==> src/rtl/mips_defs.sv <==
`default_nettype none
// ============================================================================
//  Package : mips_defs
//  Shared MIPS decode constants: opcodes, funct codes, REGIMM rt codes,
//  operand forwarding-select encodings and the reset PC.
//  Rev 1.0 - initial release
// ============================================================================
package mips_defs;

    // Primary opcodes (instr[31:26])
    localparam logic [5:0] OP_SPECIAL = 6'b000000;
    localparam logic [5:0] OP_REGIMM  = 6'b000001;
    localparam logic [5:0] OP_J       = 6'b000010;
    localparam logic [5:0] OP_JAL     = 6'b000011;
    localparam logic [5:0] OP_BEQ     = 6'b000100;
    localparam logic [5:0] OP_BNE     = 6'b000101;
    localparam logic [5:0] OP_BLEZ    = 6'b000110;
    localparam logic [5:0] OP_BGTZ    = 6'b000111;
    localparam logic [5:0] OP_ANDI    = 6'b001100;
    localparam logic [5:0] OP_ORI     = 6'b001101;
    localparam logic [5:0] OP_XORI    = 6'b001110;
    localparam logic [5:0] OP_LUI     = 6'b001111;

    // SPECIAL funct codes (instr[5:0])
    localparam logic [5:0] FUNCT_JR   = 6'b001000;

    // REGIMM rt field selects the condition
    localparam logic [4:0] RT_BLTZ    = 5'b00000;
    localparam logic [4:0] RT_BGEZ    = 5'b00001;

    // Operand source selects; both 0 and 3 read the register file
    typedef enum logic [1:0] {
        FWD_GRF  = 2'd0,
        FWD_EM   = 2'd1,
        FWD_MW   = 2'd2,
        FWD_GRF3 = 2'd3
    } fwd_sel_e;

    localparam logic [31:0] RESET_PC = 32'h0000_3000;

endpackage : mips_defs
`default_nettype wire

==> src/rtl/id_stage_grf.sv <==
`default_nettype none
// ============================================================================
//  Module : grf
//  32 x 32 general register file, two combinational read ports, one write
//  port. $0 is hard-wired to zero; a write in flight is bypassed to reads
//  of the same address in the same cycle.
//  Rev 1.0 - initial release
// ============================================================================
module grf (
    input  logic        clk,
    input  logic        reset,
    input  logic        we_i,
    input  logic [4:0]  waddr_i,
    input  logic [31:0] wdata_i,
    input  logic [4:0]  raddr1_i,
    input  logic [4:0]  raddr2_i,
    output logic [31:0] rdata1_o,
    output logic [31:0] rdata2_o
);

    logic [31:0] regs_q [32];
    logic        wr_active;

    assign wr_active = we_i && (waddr_i != 5'd0);

    // Register array: synchronous clear, writes to $0 dropped
    always_ff @(posedge clk) begin
        if (reset) begin
            for (int i = 0; i < 32; i++) begin
                regs_q[i] <= 32'h0;
            end
        end else if (wr_active) begin
            regs_q[waddr_i] <= wdata_i;
        end
    end

    // Read port 1 with same-cycle write bypass
    always_comb begin
        rdata1_o = regs_q[raddr1_i];
        if (raddr1_i == 5'd0) begin
            rdata1_o = 32'h0;
        end else if (wr_active && (waddr_i == raddr1_i)) begin
            rdata1_o = wdata_i;
        end
    end

    // Read port 2 with same-cycle write bypass
    always_comb begin
        rdata2_o = regs_q[raddr2_i];
        if (raddr2_i == 5'd0) begin
            rdata2_o = 32'h0;
        end else if (wr_active && (waddr_i == raddr2_i)) begin
            rdata2_o = wdata_i;
        end
    end

endmodule : grf
`default_nettype wire

==> src/rtl/id_stage.sv <==
`default_nettype none
// ============================================================================
//  Module : id_stage
//  MIPS instruction-decode stage: IF/ID register, register file, operand
//  forwarding muxes, immediate extension and control-transfer resolution
//  (branches, j/jal, jr) with one architectural delay slot.
//  Rev 1.0 - initial release
// ============================================================================
module id_stage #(
    parameter logic [31:0] RESET_PC = mips_defs::RESET_PC
) (
    input  logic        clk,
    input  logic        reset,
    input  logic [31:0] if_instr,
    input  logic [31:0] if_pc4,
    input  logic        id_en,
    input  logic        wb_we,
    input  logic [4:0]  wb_waddr,
    input  logic [31:0] wb_wdata,
    input  logic [1:0]  fwd_rs_sel,
    input  logic [1:0]  fwd_rt_sel,
    input  logic [31:0] fwd_em_data,
    input  logic [31:0] fwd_mw_data,
    output logic [31:0] id_instr,
    output logic [31:0] id_pc4,
    output logic [31:0] rs_data,
    output logic [31:0] rt_data,
    output logic [31:0] ext_imm,
    output logic [31:0] npc,
    output logic        npc_sel
);

    import mips_defs::OP_SPECIAL, mips_defs::OP_REGIMM, mips_defs::OP_J,
           mips_defs::OP_JAL, mips_defs::OP_BEQ, mips_defs::OP_BNE,
           mips_defs::OP_BLEZ, mips_defs::OP_BGTZ, mips_defs::OP_ANDI,
           mips_defs::OP_ORI, mips_defs::OP_XORI, mips_defs::OP_LUI,
           mips_defs::FUNCT_JR, mips_defs::RT_BLTZ, mips_defs::RT_BGEZ,
           mips_defs::FWD_EM, mips_defs::FWD_MW;

    logic [31:0] instr_q, instr_d;
    logic [31:0] pc4_q,   pc4_d;

    logic [5:0]  opcode;
    logic [4:0]  rs_addr;
    logic [4:0]  rt_addr;
    logic [5:0]  funct;
    logic [15:0] imm;
    logic [25:0] jidx;
    logic [31:0] grf_rs;
    logic [31:0] grf_rt;
    logic [31:0] br_target;

    // IF/ID next state: load on id_en, otherwise hold
    always_comb begin
        instr_d = instr_q;
        pc4_d   = pc4_q;
        if (id_en) begin
            instr_d = if_instr;
            pc4_d   = if_pc4;
        end
    end

    // IF/ID register; reset injects a nop at RESET_PC and wins over id_en
    always_ff @(posedge clk) begin
        if (reset) begin
            instr_q <= 32'h0;
            pc4_q   <= RESET_PC;
        end else begin
            instr_q <= instr_d;
            pc4_q   <= pc4_d;
        end
    end

    assign id_instr = instr_q;
    assign id_pc4   = pc4_q;

    assign opcode  = instr_q[31:26];
    assign rs_addr = instr_q[25:21];
    assign rt_addr = instr_q[20:16];
    assign funct   = instr_q[5:0];
    assign imm     = instr_q[15:0];
    assign jidx    = instr_q[25:0];

    grf u_grf (
        .clk      (clk),
        .reset    (reset),
        .we_i     (wb_we),
        .waddr_i  (wb_waddr),
        .wdata_i  (wb_wdata),
        .raddr1_i (rs_addr),
        .raddr2_i (rt_addr),
        .rdata1_o (grf_rs),
        .rdata2_o (grf_rt)
    );

    // Operand forwarding muxes; codes 0 and 3 both take the register file
    always_comb begin
        rs_data = grf_rs;
        rt_data = grf_rt;
        case (fwd_rs_sel)
            FWD_EM:  rs_data = fwd_em_data;
            FWD_MW:  rs_data = fwd_mw_data;
            default: rs_data = grf_rs;
        endcase
        case (fwd_rt_sel)
            FWD_EM:  rt_data = fwd_em_data;
            FWD_MW:  rt_data = fwd_mw_data;
            default: rt_data = grf_rt;
        endcase
    end

    // Immediate extension: lui shifts up, logical immediates zero-extend
    always_comb begin
        ext_imm = {{16{imm[15]}}, imm};
        if (opcode == OP_LUI) begin
            ext_imm = {imm, 16'h0};
        end else if ((opcode == OP_ANDI) || (opcode == OP_ORI) || (opcode == OP_XORI)) begin
            ext_imm = {16'h0, imm};
        end
    end

    assign br_target = pc4_q + {{14{imm[15]}}, imm, 2'b00};

    // Control-transfer resolution; npc defaults to the branch target so it
    // stays deterministic when no transfer is taken
    always_comb begin
        npc     = br_target;
        npc_sel = 1'b0;
        case (opcode)
            OP_BEQ:  npc_sel = (rs_data == rt_data);
            OP_BNE:  npc_sel = (rs_data != rt_data);
            OP_BLEZ: npc_sel = ($signed(rs_data) <= 32'sd0);
            OP_BGTZ: npc_sel = ($signed(rs_data) >  32'sd0);
            OP_REGIMM: begin
                if (rt_addr == RT_BLTZ) begin
                    npc_sel = rs_data[31];
                end else if (rt_addr == RT_BGEZ) begin
                    npc_sel = ~rs_data[31];
                end
            end
            OP_J, OP_JAL: begin
                npc     = {pc4_q[31:28], jidx, 2'b00};
                npc_sel = 1'b1;
            end
            OP_SPECIAL: begin
                if (funct == FUNCT_JR) begin
                    npc     = rs_data;
                    npc_sel = 1'b1;
                end
            end
            default: npc_sel = 1'b0;
        endcase
    end

endmodule : id_stage
`default_nettype wire

==> config.mk <==
export PLATFORM = asap7
export DESIGN_NAME = id_stage
export DESIGN_NICKNAME = d
export VERILOG_FILES = /design/src/rtl/mips_defs.sv /design/src/rtl/id_stage_grf.sv /design/src/rtl/id_stage.sv
export SDC_FILE = /design/constraint.sdc
export NUM_CORES = 2
export LEC_CHECK = 0
export BUFFER_PORTS_ARGS = -buffer_cell BUFx2_ASAP7_75t_R
export CORE_MARGIN = 0.5
export CORE_UTILIZATION = 60
export CORNER = BC
export CTS_CLUSTER_DIAMETER = 5
export DETAILED_ROUTE_END_ITERATION = 6
export GPL_TIMING_DRIVEN = 1
export PLACE_DENSITY = 0.8
export SLEW_MARGIN = 30
export SYNTH_ARGS = -nofsm -noshare
export SYNTH_HDL_FRONTEND = slang
export SYNTH_SLANG_ARGS = --single-unit
export TNS_END_PERCENT = 1
==> constraint.sdc <==
# times in ps, capacitances in fF
create_clock -name clk -period 1080 [get_ports clk]
set_input_delay 0 -clock clk [delete_from_list [all_inputs] [get_ports clk]]
set_output_delay 0 -clock clk [all_outputs]
set_load 2 [all_outputs]
==> metrics.md <==
| Metric | Value |
|---|---|
| WS Path Type | `flop to primary output` |
| Placed Instance Area | `around 970 um2` |
| Critical R2R Launch | `id_instr[15]` |
| Worst min-delay path class | `primary input to flop` |
| FF/Latch Area | `a little over 300 um2` |
| Remaining antenna violation count after routing | `0` |
| List of most frequent post-synthesis cells | `1,066 x DFFHQNx1, 1,022 x OA211x2, 1,005 x OA21x2` |
| WL/cell | `around 3.6 um` |
| I/O pin total | `about 370` |
| TNS Setup | `0 ps` |
| CTS tree | `built` |
| Ys flop type | `DFFHQNx1` |
| Post-synth top area share | `0.314` |
| Die area | `1730 um2` |
| Yosys cell types | `41` |
| Max Freq | `around 1300 MHz` |
| Worst-Margin Slew | `slightly below 300 ps` |
| Share of the yosys chip area belonging to registers | `0.314` |
| Syn Std Cell Area | `991 um2` |
| R2R depth | `5` |
| Initial DRC Count | `~2,700` |
| Yosys reg bits | `roughly 1,100` |
| Type of origin of the critical path | `flop` |
| Synth async-reset ratio | `0` |
| Syn Area/Cell | `roughly 0.12 um2` |
| DRT Pass-1 Iters | `5` |
| Reg-to-reg setup timing slack | `a little over 900 ps` |
| Yosys warning count | `1` |
| CTS sink cnt | `between 1,000 and 1,500` |
| Fin Clk Skew | `about 5.7 ps` |
| Largest net degree at the start of global routing | `140` |
| Sw power | `approximately 1.3 mW` |
| Utilization after layout | `0.667` |
| RSZ-0062 raised after global routing | `false` |
| Reg clk slew, reported paths | `between 10 and 15 ps` |
| CTS buffer count | `about 140` |
| Fin area | `~1100 um2` |
| Worst Setup End Kind | `primary output` |
| Share of cells above drive strength 1 | `0.445` |
| Hold EP | `u_grf.regs_q[10][23]` |
| Reg2reg end | `id_instr[15]` |
| Final RePlAce weighted congestion | `around 0.62` |
| Clock Latency Late Sink | `approximately 94 ps` |
| Largest cells by area after synthesis | `DFFHQNx1 31%, OA211x2 12%, OAI21x1 12%, OA21x2 10%, NAND2x1 8.6%` |
| Max Cap Violations | `0` |
| Clock Path Buffers | `3` |
| Tmin final | `769 ps` |
| Mapped Nets | `around 8,300` |
| WL M2 | `8530 um` |
| Final setup viols | `0` |
| Congestion Overflow GR | `0` |
| Highest metal used | `M7` |
| First-pass GRT wire length | `45,900 um` |
| M4 WL post-DR | `roughly 6400 um` |
| Most frequent cell after synthesis | `DFFHQNx1` |
| P_int | `3.56 mW` |
| Filler Cells Inserted | `roughly 7,300` |
| Via/cell ratio | `around 9.7` |
| Pwr per Cell Area | `4470 nW/um2` |
| Worst EP required | `roughly 1100 ps` |
| Crit path DAT | `roughly 770 ps` |
| Worst vdd ir | `just under 2 mV` |
| Starting Density | `0.603` |
| Clock Power Share | `0.491` |
| Sequential Power Share | `0.324` |
| Final Hold Viols | `0` |
| Vias | `a little under 90,000` |
| Slew HR | `0.0989` |
| Vias in the first global route | `approximately 73,000` |
| Routed wire length | `between 30,000 and 40,000 um` |
| Placed Cells | `between 8,000 and 9,000` |
| GRT Total Usage | `0.216` |
| Power share of the combinational group | `0.186` |
| Final-stage net count | `8,699` |
| Die Y | `41.6 um` |
| Fin crit share | `0.712` |
| Pleak | `slightly below 800 nW` |
| Fin Hold WS | `roughly 11 ps` |
| Max Slew Vio Count | `0` |
| Multi-input gate area | `between 500 and 600 um2` |
| Clock Tree Root | `BUFx8` |
| Power Total | `about 4.9 mW` |
| Hold Path Depth | `6` |
| M3 Routed Length | `roughly 15,000 um` |
| Sw Share | `0.273` |
| Ant diodes | `0` |
| Port buffer count | `365` |
| Setup bufs post-CTS | `0` |
| Crit-path max FO | `70` |
| Num rows | `150` |
| Yosys top cell by area | `DFFHQNx1` |
| DP Wirelength | `17,700 um` |
| P&R area growth vs syn | `10.6%` |
| Pre-CTS WS | `about 470 ps` |
| Post-Syn Instances | `about 8,100` |
| Post-route DRC | `0` |
| Non-Filler Instances | `between 9,000 and 10,000` |
| Status | `complete, no violations` |
| Die extent in x | `41.6 um` |
| Hold Crit Start | `wb_wdata[23]` |
| Htree depth | `4` |
| Core Area | `approximately 1600 um2` |
| Fin worst setup slack | `about 310 ps` |
## power by group through the flow
| stage | clock network, mW | registers (mW) | logic, mW |
|---|---|---|---|
| after global routing | 2.45 | 1.58 | 0.917 |
| after detailed placement | 0 | 1.62 | 0.804 |
| after global placement | 0 | 1.62 | 0.798 |
| after CTS | 2.39 | 1.58 | 0.862 |
| after floorplan | 0 | 1.60 | 0.673 |
| final | 2.40 | 1.58 | 0.910 |
## layout make-up
class                      instances  share of cell area
multi-input combinational       5533               0.533
sequential                      1066               0.284
tap                              376              0.0100
clock buffer                     207              0.0546
inverter                         598              0.0240
timing repair buffer            1183              0.0877
clock inverter                    52             0.00652
## metal layers
metal  GRT usage  vias up
M1             -    29500
M2         0.442    45500
M3         0.437    10000
M4        0.0986     1830
M5        0.0842      135
M6      0.000895        6
M7             0        -
## cells by family after synthesis
family / after synthesis / synth area share
flops: 1066 / 0.314
simple gates: 1954 / 0.174
compound gates: 3481 / 0.399
buf+inv: 1544 / 0.0979
fa+ha+maj: 10 / 0.00140
xor+xnor: 88 / 0.0143
## state kept, by name (all words and copies together) (netlist names), named ones only
register / count
u_grf.regs_q: 992
id_instr: 32
id_pc4: 32
## cell usage in the layout (no fill, tap or decap), drive strengths merged, types with 2 or more instances in the layout
cell type  netlist  routed
AND2           101     101
AND3           170     170
AND4            18      18
AND5            11      11
AO21           244     244
AO22            21      21
AO221            8       8
AO222           61      61
AO31            37      37
AO32            13      13
AOI21            2       2
AOI211           4       4
BUF            946    1390
CKINVDC          0       9
DFFHQN        1066    1066
INV            598     641
MAJ              9       9
NAND2          979     979
NOR2            32      32
OA21          1005    1005
OA211         1022    1022
OA31             3       3
OAI21          994     994
OAI22           64      64
OR2             34      34
OR3            567     567
OR4             29      29
OR5             13      13
XNOR2           31      31
XOR2            57      57
## worst max-delay path by stage
stage / startpoint / slack (ps) / to / depth (start not counted)
2_1_floorplan: id_instr[1] / 711 / npc[28] / 15
3_3_place_gp: flop / 464 / npc_sel / 14
3_5_place_dp: flop / 466 / npc_sel / 14
4_1_cts: flop / 360 / npc_sel / 14
5_1_grt: flop / 322 / npc_sel / 14
6_report: flop / 311 / npc_sel / 14
## worst max-delay path: stages (launching register included)
cell      delay [ps]
DFFHQNx3         101
INVx3             94
BUFx6f            48
OA211x2           68
OR3x1             21
AO21x1            17
AND3x1            17
AO21x1            24
AO21x1            31
XOR2x2            27
OR4x1             28
OR4x1             36
XNOR2x1           18
AO221x1           25
BUFx2             18
## repair_timing
item / in CTS / in global routing
hold buffers: 695 / 0
gates resized for setup: 0 / 0
endpoints found under the hold margin: 1066 / 0
Power figures use the tool's default switching activity.
